## src/rtl/kmeans_iter_ctrl.sv

```systemverilog
// K-means iteration sequencer: streams the point memory through pipe1..pipe3,
// drains the pipeline and repeats centroid updates until convergence or the iteration limit.
module kmeans_iter_ctrl #(
  parameter int addrWidth  = 8,
  parameter int PIPE_DEPTH = 3,
  parameter int iterWidth  = 8
) (
  input  logic                 clk,
  input  logic                 rst,
  input  logic                 start,
  input  logic                 abort,
  input  logic [addrWidth:0]   num_points,
  input  logic [iterWidth-1:0] max_iter,
  output logic                 mem_rd_en,
  output logic [addrWidth-1:0] mem_addr,
  output logic                 pipe_valid,
  output logic                 accum_clear,
  output logic                 accum_valid,
  output logic                 update_start,
  input  logic                 update_done,
  input  logic                 converged,
  output logic                 busy,
  output logic                 done,
  output logic                 converged_o,
  output logic [iterWidth-1:0] iter_count
);

  typedef enum logic [2:0] {
    S_IDLE, S_CLEAR, S_FEED, S_DRAIN, S_UPDATE, S_DONE
  } state_t;

  localparam logic [addrWidth-1:0] ADDR_ONE = addrWidth'(1);
  localparam logic [addrWidth:0]   NPTS_ONE = (addrWidth + 1)'(1);
  localparam logic [iterWidth-1:0] ITER_ONE = iterWidth'(1);

  state_t                 state_q, state_d;
  logic [addrWidth-1:0]   addr_q, addr_d;
  logic [addrWidth:0]     npts_q, npts_d;
  logic [iterWidth-1:0]   maxit_q, maxit_d;
  logic [iterWidth-1:0]   iter_q, iter_d, iter_inc;
  logic                   conv_q, conv_d;
  logic [PIPE_DEPTH:0]    vld_q, vld_d;
  logic                   rd_q, clr_q, ust_q, busy_q, done_q;
  logic                   last_rd;

  assign iter_inc = (iter_q == '1) ? iter_q : iter_q + ITER_ONE;
  // Compare in addrWidth+1 bits so a full 2^addrWidth sweep ends on address '1
  assign last_rd  = ({1'b0, addr_q} == (npts_q - NPTS_ONE));

  always_comb begin
    state_d = state_q;
    addr_d  = addr_q;
    npts_d  = npts_q;
    maxit_d = maxit_q;
    iter_d  = iter_q;
    conv_d  = conv_q;
    vld_d   = {vld_q[PIPE_DEPTH-1:0], rd_q};
    if (abort && (state_q != S_IDLE)) begin
      state_d = S_IDLE;
      vld_d   = '0;
    end else begin
      case (state_q)
        S_IDLE: if (start) begin
          npts_d  = num_points;
          maxit_d = (max_iter == '0) ? ITER_ONE : max_iter;
          iter_d  = '0;
          conv_d  = 1'b0;
          state_d = S_CLEAR;
        end
        S_CLEAR: begin
          addr_d  = '0;
          state_d = (npts_q == '0) ? S_DRAIN : S_FEED;
        end
        S_FEED: begin
          addr_d = addr_q + ADDR_ONE;
          if (last_rd) state_d = S_DRAIN;
        end
        S_DRAIN: if (vld_q == '0) state_d = S_UPDATE;
        S_UPDATE: if (update_done) begin
          iter_d  = iter_inc;
          conv_d  = converged;
          state_d = (converged || (iter_inc == maxit_q)) ? S_DONE : S_CLEAR;
        end
        S_DONE:  state_d = S_IDLE;
        default: state_d = S_IDLE;
      endcase
    end
  end

  // Strobes are registered from the next state so they line up with state_q
  always_ff @(posedge clk) begin
    if (rst) begin
      state_q <= S_IDLE;
      addr_q  <= '0;
      npts_q  <= '0;
      maxit_q <= '0;
      iter_q  <= '0;
      conv_q  <= 1'b0;
      vld_q   <= '0;
      rd_q    <= 1'b0;
      clr_q   <= 1'b0;
      ust_q   <= 1'b0;
      busy_q  <= 1'b0;
      done_q  <= 1'b0;
    end else begin
      state_q <= state_d;
      addr_q  <= addr_d;
      npts_q  <= npts_d;
      maxit_q <= maxit_d;
      iter_q  <= iter_d;
      conv_q  <= conv_d;
      vld_q   <= vld_d;
      rd_q    <= (state_d == S_FEED);
      clr_q   <= (state_d == S_CLEAR);
      ust_q   <= (state_d == S_UPDATE) && (state_q != S_UPDATE);
      busy_q  <= (state_d != S_IDLE);
      done_q  <= (state_d == S_DONE);
    end
  end

  assign mem_rd_en    = rd_q;
  assign mem_addr     = addr_q;
  assign pipe_valid   = vld_q[0];
  assign accum_valid  = vld_q[PIPE_DEPTH];
  assign accum_clear  = clr_q;
  assign update_start = ust_q;
  assign busy         = busy_q;
  assign done         = done_q;
  assign converged_o  = conv_q;
  assign iter_count   = iter_q;

endmodule

```

## config.mk

```make
export PLATFORM = ihp-sg13g2
export DESIGN_NAME = kmeans_iter_ctrl
export DESIGN_NICKNAME = d
export VERILOG_FILES = /design/src/rtl/kmeans_iter_ctrl.sv
export SDC_FILE = /design/constraint.sdc
export NUM_CORES = 1
export LEC_CHECK = 0
export BUFFER_PORTS_ARGS = -buffer_cell sg13g2_buf_4
export CORE_ASPECT_RATIO = 1.75
export CORE_UTILIZATION = 45
export DETAILED_ROUTE_END_ITERATION = 6
export PLACE_DENSITY_LB_ADDON = 0.25
export SLEW_MARGIN = 5
export SYNTH_ARGS = -nofsm -noshare
export SYNTH_HDL_FRONTEND = slang
export SYNTH_SLANG_ARGS = --single-unit
```

## constraint.sdc

```tcl
create_clock -name clk -period 1.4 [get_ports clk]
set_input_delay 0 -clock clk [delete_from_list [all_inputs] [get_ports clk]]
set_output_delay 0 -clock clk [all_outputs]
set_load 0.02 [all_outputs]
```

==> impl_metrics.yaml, run 1 <==
outcome:
  outcome: "finished clean"
sta:
  setup_ws_ps: 17.8
  relSlewSlack_pct: 87.7
  rsz0062_at_grt: "true"
  worst_pin_slew_ps: 308
  final-setup-viol-count: 0
  drv_fanout: 0
  max_freq_mhz: 724
  period_share_pct: 98.7
  holdWs_ps: 26.3
  skew_ps: 10.1
  setup_tns_ps: 0
  hold_viol: 0
  report.final.slew_viol_count: 0
  fin_crit_ps: 1380
cts:
  cts_tree: "done"
  root_buffer: "buf_4"
  clock_sinks: 46
  clock_latency_ps: 240
  path_clk_slew_ps: 50
  numCtsBuffers: 9
  clockBufferDepth: 2
  htreeDepth: 3
finish:
  area.growth.synth_to_final_pct: 37.5
  final_core_util_pct: 64.0
  final-seq-area_sq_um: 2270
  nets: 532
  n_fill_cell: 579
  drive_gt1_share_pct: 18.1
  n_antenna_cell: 0
  fin_area_sq_um: 6940
  multi_input_comb_area_sq_um: 2570
  fin_cells: 509
die:
  num_tap_cells: 0
  fp-row-count: 36
  coreArea_sq_um: 10800
  initial_core_util_pct: 46.6
  die_h_um: 175
  die_area_sq_um: 20100
  io_pins: 47
  die_w_um: 115
place:
  dpl_cell_area_sq_um: 6320
  place_inst: 471
  pre_cts_slack_ps: -86.8
  port_buffers: 46
  gp_congestion: 0.494
  dp.final_hpwl_um: 8550
worst_hold_path:
  min_path_type: "in2reg"
synthesis:
  syn_area_per_cell_sq_um: 14.8
  ys_top_cells_by_area: "dfrbpq_1, nand2_1, a21oi_1"
  syn-cell-area_sq_um: 5050
  synth_top_area_share_pct: 44.6
  synth_common_cells: "nand2_1, dfrbpq_1, a21oi_1, nor2_1, inv_1"
  ys.warnings.count: 1
  synth_flop_cell: "dfrbpq_1"
  synthCells: 340
  ys_types: 32
  ys_seq_area_share_pct: 44.6
  synth_top_area_cell: "dfrbpq_1"
  ys_ff_latch: 46
  synth_most_common_cell: "nand2_1"
flow_run:
  drv_cap: 0
critical_path:
  critPathLaunchType: "register"
  slowest_delay_ps: 190
  crit_path_frequent_cell: "nand4_1"
  arrival_ps: 1480
  cp_slowest_cell: "dfrbpq_2"
  path_cells: "buf_1 -> and4_1 -> nand4_1 -> mux2_1 -> nor4_2 -> nand4_1 -> buf_2 -> a21oi_1"
  cp_max_fo: 3
  criticalPathCategory: "reg2reg"
  cp.required_ps: 1500
  crit_path_end_kind: "register"
routing:
  ant_nets: 0
  drt-metal2-wl_um: 6440
  routedWlPerCell_um: 21.2
  avgViaCountPerCell: 5.58
  top_layer: "Metal5"
  drc_errors: 0
  wl_metal3_um: 3660
  dr_wl_metal4_um: 669
  dr.pass1.iters: 4
  vias: 2840
  wl_um: 10800
  initialDrtViolationCount: 171
power_and_ir_drop:
  powerDensity_nw_per_um2: 426
  finalPower_mw: 2.95
  p_leak_nw: 280
  max-vdd-ir-drop_mv: 4.88
global_routing:
  track_usage_pct: 7.74
  grt_overflow_total: 0
  grt_pass1_wl_um: 17500
  grt_pass1_vias: 2781
  grt_max_degree: 9
  antenna_found_initial: 0
## state kept, by name, indices dropped and copies added (netlist names), 3 cells and up
name	cells
npts_q	9
iter_count	8
maxit_q	8
mem_addr	8
vld_q	4
state_q	3
## logic make-up after synthesis
kind of cell              after synthesis  share of synthesized area (%)
other                                   1                          0.144
xor gates and xnor gates               13                           3.74
AOI/OAI and AO/OA                      61                           12.3
muxes                                   7                           2.52
DFF                                    46                           44.6
and+or+nand+nor                       174                           30.8
buffers and inverters                  38                           5.90
## per-layer routing
layer	up-vias	GRT usage [%]
Metal1	1504	-
Metal2	1241	22.7
Metal3	93	9.30
Metal4	2	0.225
Metal5	-	0
## where the power goes
part / total [mW] / switching (mW) / internal, mW
combinational: 0.509 / 0.259 / 0.250
sequential: 1.91 / 0.0403 / 1.87
clock: 0.538 / 0.297 / 0.241
## critical path: cells and delay by family (launching register included)
kind                   cells  cell delay [ps]
and+or+nand+nor            4              640
DFF                        1              190
buffers and inverters      2              190
muxes                      1              170
AOI/OAI and AO/OA          1               60
## path summary, 6_finish.rpt
| path | to | start | slack [ps] | cells after the start |
|---|---|---|---|---|
| hold / removal | maxit_q[0]$_SDFFE_PP0P_ | max_iter[0] | 30 | 3 |
| hold reg to reg | vld_q[0]$_SDFF_PP0_ | mem_rd_en$_SDFF_PP0_ | 280 | 1 |
| setup / recovery | update_start$_SDFF_PP0_ | iter_count[2]$_SDFFE_PP0P_ | 20 | 8 |
| setup reg to reg | update_start$_SDFF_PP0_ | iter_count[2]$_SDFFE_PP0P_ | 20 | 8 |
## cell usage in the layout (no fill, tap or decap), types with 3 or more instances in the layout
| master | netlist | routed |
|---|---|---|
| buf_4 | 2 | 55 |
| nand2_1 | 55 | 54 |
| buf_1 | 10 | 52 |
| tiehi | 1 | 46 |
| dfrbpq_1 | 46 | 39 |
| a21oi_1 | 36 | 34 |
| inv_1 | 19 | 21 |
| nor2_1 | 21 | 19 |
| dlygate4sd3_1 | 0 | 18 |
| buf_2 | 5 | 13 |
| nand3_1 | 12 | 12 |
| nor3_1 | 13 | 11 |
| o21ai_1 | 11 | 11 |
| nor2b_1 | 11 | 11 |
| nand2b_1 | 10 | 10 |
| and2_1 | 10 | 10 |
| or2_1 | 9 | 9 |
| nor4_1 | 13 | 9 |
| a221oi_1 | 8 | 8 |
| xnor2_1 | 7 | 7 |
| mux2_1 | 7 | 7 |
| dfrbpq_2 | 0 | 7 |
| xor2_1 | 6 | 6 |
| nand4_1 | 6 | 6 |
| nor4_2 | 2 | 6 |
| a21o_1 | 4 | 4 |
| and4_1 | 4 | 4 |
| and3_1 | 3 | 3 |
| a21oi_2 | 1 | 3 |
| buf_8 | 2 | 3 |
## cell type report
| cell class | count | area share, % |
|---|---|---|
| clock buffers | 9 | 1.88 |
| multi-input cells | 255 | 37.0 |
| inverters | 19 | 1.49 |
| tie cells | 46 | 4.81 |
| flip-flops and latches | 46 | 32.6 |
| clock inverters | 2 | 0.157 |
| repair buffers | 132 | 22.0 |
## what timing repair did
item / CTS / global route
resized for setup: 4 / 21
endpoints found under the hold margin: 18 / 0
hold buffers: 18 / 0
pin swaps: 4 / 9
endpoints found under the setup margin: 4 / 16
setup buffers: 3 / 6
(Power assumes the default switching activity.)
==> inputs of run 2 (changes only) <==
CTS_BUF_LIST = sg13g2_buf_2   (was not set)
==> impl_metrics.yaml, run 2 (synthesized netlist as in run 1, its figures left out) <==
finish:
  final_core_util_pct: 64.0
  nets: 533
  n_fill_cell: 583
  top_register: "npts_q"
  layout_commonest_cell: "buf_1"
  n_antenna_cell: 0
  area.growth.synth_to_final_pct: 37.4
  final_cell_mix: "buf_1, nand2_1, tiehi, buf_4, dfrbpq_1"
  fin_area_sq_um: 6940
  drive_gt1_share_pct: 19.6
  largest_reg_flops: 9
routing:
  ant_nets: 0
  dr.pass1.iters: 4
  avgViaCountPerCell: 5.54
  vias: 2823
  routedWlPerCell_um: 21.2
  initialDrtViolationCount: 146
  top_layer: "Metal4"
  wl_metal3_um: 3680
  drc_errors: 0
  dr_wl_metal4_um: 855
  wl_um: 10800
  drt-metal2-wl_um: 6290
critical_path:
  arrival_ps: 1540
  cp_max_fo: 3
  criticalPathCategory: "reg2reg"
  crit_path_end_kind: "register"
  cp.required_ps: 1530
  critPathLaunchType: "register"
die:
  io_pins: 47
  die_w_um: 115
  num_tap_cells: 0
  die_area_sq_um: 20100
  initial_core_util_pct: 46.6
  die_h_um: 175
  coreArea_sq_um: 10800
  fp-row-count: 36
sta:
  report.final.slew_viol_count: 0
  fin_crit_ps: 1410
  relSlewSlack_pct: 92.3
  rsz0062_at_grt: "true"
  skew_ps: 19.5
  setup_ws_ps: -10.3
  hold_viol: 0
  setup_tns_ps: -13.8
  max_freq_mhz: 709
  worst_pin_slew_ps: 192
  period_share_pct: 101
  final-setup-viol-count: 2
  drv_fanout: 0
global_routing:
  grt_pass1_vias: 2796
  grt_max_degree: 9
  track_usage_pct: 7.80
  grt_pass1_wl_um: 17500
  antenna_found_initial: 0
  grt_overflow_total: 0
worst_hold_path:
  min_path_type: "in2reg"
cts:
  cts_tree: "done"
  htreeDepth: 3
  clock_sinks: 46
  clockBufferDepth: 2
  numCtsBuffers: 9
  clock_latency_ps: 270
  root_buffer: "buf_2"
  path_clk_slew_ps: 90
place:
  port_buffers: 46
  dpl_cell_area_sq_um: 6320
  dp.final_hpwl_um: 8550
  gp_congestion: 0.494
power_and_ir_drop:
  max-vdd-ir-drop_mv: 4.80
  finalPower_mw: 2.83
  p_leak_nw: 279
  powerDensity_nw_per_um2: 408
outcome:
  violations: "setup timing"
  outcome: "finished, violations left"
flow_run:
  drv_cap: 0
==> run 2: final timing paths <==
check	slack, ps	start	endpoint	cells after the start
setup / recovery	-10	iter_count[2]$_SDFFE_PP0P_	update_start$_SDFF_PP0_	8
hold reg to reg	290	mem_rd_en$_SDFF_PP0_	vld_q[0]$_SDFF_PP0_	1
hold / removal	40	update_done	accum_clear$_SDFF_PP0_	5
setup reg to reg	-10	iter_count[2]$_SDFFE_PP0P_	update_start$_SDFF_PP0_	8
==> run 2: critical path: stages, from the launching register on <==
cell and delay (ps):
dfrbpq_2 200, buf_1 70, and4_1 170, nand4_1 150, mux2_1 170, nor4_2 170, nand4_1 160, buf_2 130
a21oi_2 60
==> run 2: through the flow <==
| step | instances | hold slack [ps] | worst slack (ps) |
|---|---|---|---|
| global placement | 471 | 156 | -73.2 |
| floorplan | 385 | 106 | 30.9 |
| finish | 510 | 40.1 | -10.3 |
| CTS | 505 | 13.6 | 2.07 |
| global route | 510 | 25.2 | -112 |
| detailed placement | 471 | 160 | -86.8 |
==> run 2: routing by layer <==
layer | global-route usage (%) | vias to the layer above
Metal5 | 0 | -
Metal4 | 0.225 | 0
Metal3 | 9.56 | 93
Metal2 | 22.6 | 1228
Metal1 | - | 1502
==> run 2: area by class of cell <==
type	instances	area, sq um	share of cell area [%]
sequential	46	2270	32.7
timing repair buffer	133	1530	22.0
clock inverter	2	10.9	0.157
inverter	19	103	1.49
clock buffer	9	81.6	1.18
tie	46	334	4.81
multi-input combinational	255	2610	37.7
==> run 2: timing repair <==
action                                  in CTS  in global routing
gates cloned                                 0                  0
hold buffers                                19                  0
endpoints found under the setup margin       4                 17
pin swaps                                    5                 12
hold endpoints to repair                    19                  0
gates resized for setup                      6                 28
setup buffers                                4                  6
==> run 2: power breakdown <==
group          switching, mW  internal, mW
Clock                  0.285         0.132
Sequential            0.0410          1.85
Combinational          0.265         0.254
==> inputs of run 3 (changes only) <==
CORE_UTILIZATION = 55   (was 45)
clock period = 1.3 ns   (was 1.4 ns; I/O delays follow)
==> impl_metrics.yaml, run 3 (synthesized netlist as in run 1, its figures left out) <==
place:
  port_buffers: 46
  dp.final_hpwl_um: 8350
  pre_cts_slack_ps: -37.9
  gp_congestion: 0.511
sta:
  relSlewSlack_pct: 91.8
  worst_pin_slew_ps: 206
  fin_crit_ps: 1350
  max_freq_mhz: 740
  report.final.slew_viol_count: 0
  drv_fanout: 0
  final-setup-viol-count: 3
  period_share_pct: 104
  rsz0062_at_grt: "true"
  hold_viol: 0
  setup_ws_ps: -51.8
  skew_ps: 10.1
critical_path:
  rr_endpoint: "update_start$_SDFF_PP0_"
  ff2ff_path_depth: 6
  cp_slowest_cell: "dfrbpq_2"
  arrival_ps: 1490
  critPathLaunchType: "register"
  crit_path_end_kind: "register"
  crit_family: "simple AND/OR/NAND/NOR gates"
  slowest_delay_ps: 210
  cp-startpoint: "iter_count[3]$_SDFFE_PP0P_"
  cp.required_ps: 1440
  crit_path_frequent_cell: "nand4_1"
  reg2reg_slack_ps: -50
  criticalPathCategory: "reg2reg"
  path_cells: "and4_1 -> nand4_1 -> mux2_1 -> nor4_2 -> nand4_1 -> a21oi_1"
  cp_max_fo: 3
  crit_buf_inv: 0
  reg2reg_from: "iter_count[3]$_SDFFE_PP0P_"
worst_hold_path:
  min_path_type: "in2reg"
  min_path_cells: 5
  hp-start: "update_done"
  min_to: "done$_SDFF_PP0_"
outcome:
  violations: "setup timing"
  outcome: "finished, violations left"
cts:
  numCtsBuffers: 9
  cts_tree: "done"
  root_buffer: "buf_2"
  clock_latency_ps: 270
  htreeDepth: 3
  path_clk_slew_ps: 80
  clockBufferDepth: 2
  clock_sinks: 46
finish:
  nets: 530
  largest_reg_flops: 9
  final_core_util_pct: 76.9
  n_fill_cell: 422
  drive_gt1_share_pct: 18.6
  n_antenna_cell: 0
  final_cell_mix: "nand2_1, buf_1, tiehi, buf_4, dfrbpq_1"
  area.growth.synth_to_final_pct: 36.9
  top_register: "npts_q"
die:
  num_tap_cells: 0
  io_pins: 47
  fp-row-count: 33
  die_h_um: 162
  die_w_um: 107
  coreArea_sq_um: 8980
  initial_core_util_pct: 56.2
  die_area_sq_um: 17400
power_and_ir_drop:
  switching_share_pct: 20.7
  pwr-share-seq_pct: 65.1
  power_frac_comb_pct: 17.8
  power.switching_mw: 0.651
  p_leak_nw: 167
  p_clk_share_pct: 17.0
  internal_power_mw: 2.49
  max-vdd-ir-drop_mv: 4.62
  powerDensity_nw_per_um2: 454
global_routing:
  grt_pass1_wl_um: 17300
  grt_max_degree: 9
  grt_overflow_total: 0
  antenna_found_initial: 0
  grt_pass1_vias: 2769
  track_usage_pct: 9.02
routing:
  routedWlPerCell_um: 20.9
  wl_metal3_um: 3720
  vias: 2858
  dr.pass1.iters: 4
  drc_errors: 0
  initialDrtViolationCount: 260
  ant_nets: 0
  dr_wl_metal4_um: 690
  avgViaCountPerCell: 5.58
  drt-metal2-wl_um: 6300
  wl_um: 10700
flow_run:
  drv_cap: 0
-- run 3: cell count changes in the layout (fill, tap and decap cells not counted), moves of 2 or more --
| cell | before | now |
|---|---|---|
| buf_2 | 22 | 24 |
| a21oi_1 | 30 | 34 |
| nand2_2 | 3 | 1 |
| a21oi_2 | 7 | 3 |
| nand2_1 | 52 | 54 |
-- run 3: how the worst max path moves through the flow --
| stage | endpoint | slack (ps) | cells after the start |
|---|---|---|---|
| 2_1_floorplan | done$_SDFF_PP0_ | -40 | 8 |
| 3_3_place_gp | update_start$_SDFF_PP0_ | -20 | 6 |
| 3_5_place_dp | update_start$_SDFF_PP0_ | -40 | 6 |
| 4_1_cts | update_start$_SDFF_PP0_ | -50 | 6 |
| 5_1_grt | done$_SDFF_PP0_ | -160 | 6 |
| 6_report | update_start$_SDFF_PP0_ | -50 | 6 |
-- run 3: power by group through the flow --
stage,Sequential (mW),Clock [mW],Combinational (mW)
after floorplan,2.08,0,0.294
after global placement,2.08,0,0.474
after detailed placement,2.08,0,0.483
after CTS,2.04,0.554,0.522
after global routing,2.04,0.603,0.614
final,2.04,0.535,0.559
-- run 3: worst reg2reg max path, stage by stage (launching register included) --
cell,delay [ps]
dfrbpq_2,210
and4_1,180
nand4_1,160
mux2_1,170
nor4_2,200
nand4_1,210
a21oi_1,90
-- run 3: per-stage QoR --
stage / std cells / power (mW) / hold WS, ps / TNS (ps) / cell area (sq um)
CTS: 508 / 3.12 / 9.09 / -111 / 6800
floorplan: 385 / 2.38 / 106 / -92.9 / 5430
detailed placement: 471 / 2.57 / 173 / -94.7 / 6320
global route: 512 / 3.26 / 31.3 / -919 / 6910
global placement: 471 / 2.56 / 163 / -51.1 / 6320
finish: 512 / 3.14 / 42.6 / -125 / 6910
-- run 3: final cells by class --
| class | count | area [sq um] | share of cell area [%] |
|---|---|---|---|
| Multi-Input combinational cell | 255 | 2580 | 37.4 |
| Sequential cell | 46 | 2270 | 32.8 |
| Timing Repair Buffer | 130 | 1480 | 21.5 |
| Tie cell | 46 | 334 | 4.83 |
| Clock buffer | 14 | 127 | 1.84 |
| Inverter | 19 | 103 | 1.50 |
| Clock inverter | 2 | 10.9 | 0.158 |
-- run 3: per-layer routing --
layer   up-vias  share of wire [%]  global-route usage [%]
Metal2     1258                 59                    26.0
Metal1     1504                  -                       -
Metal3       96                 35                    11.0
Metal4        0                6.4                   0.562
Metal5        -                  0                       0
-- run 3: what timing repair did --
action | CTS | global route
gates resized for setup | 3 | 17
setup buffers | 2 | 4
pin swaps | 5 | 12
endpoints found under the setup margin | 9 | 17
endpoints found under the hold margin | 21 | 0
hold buffers | 19 | 0
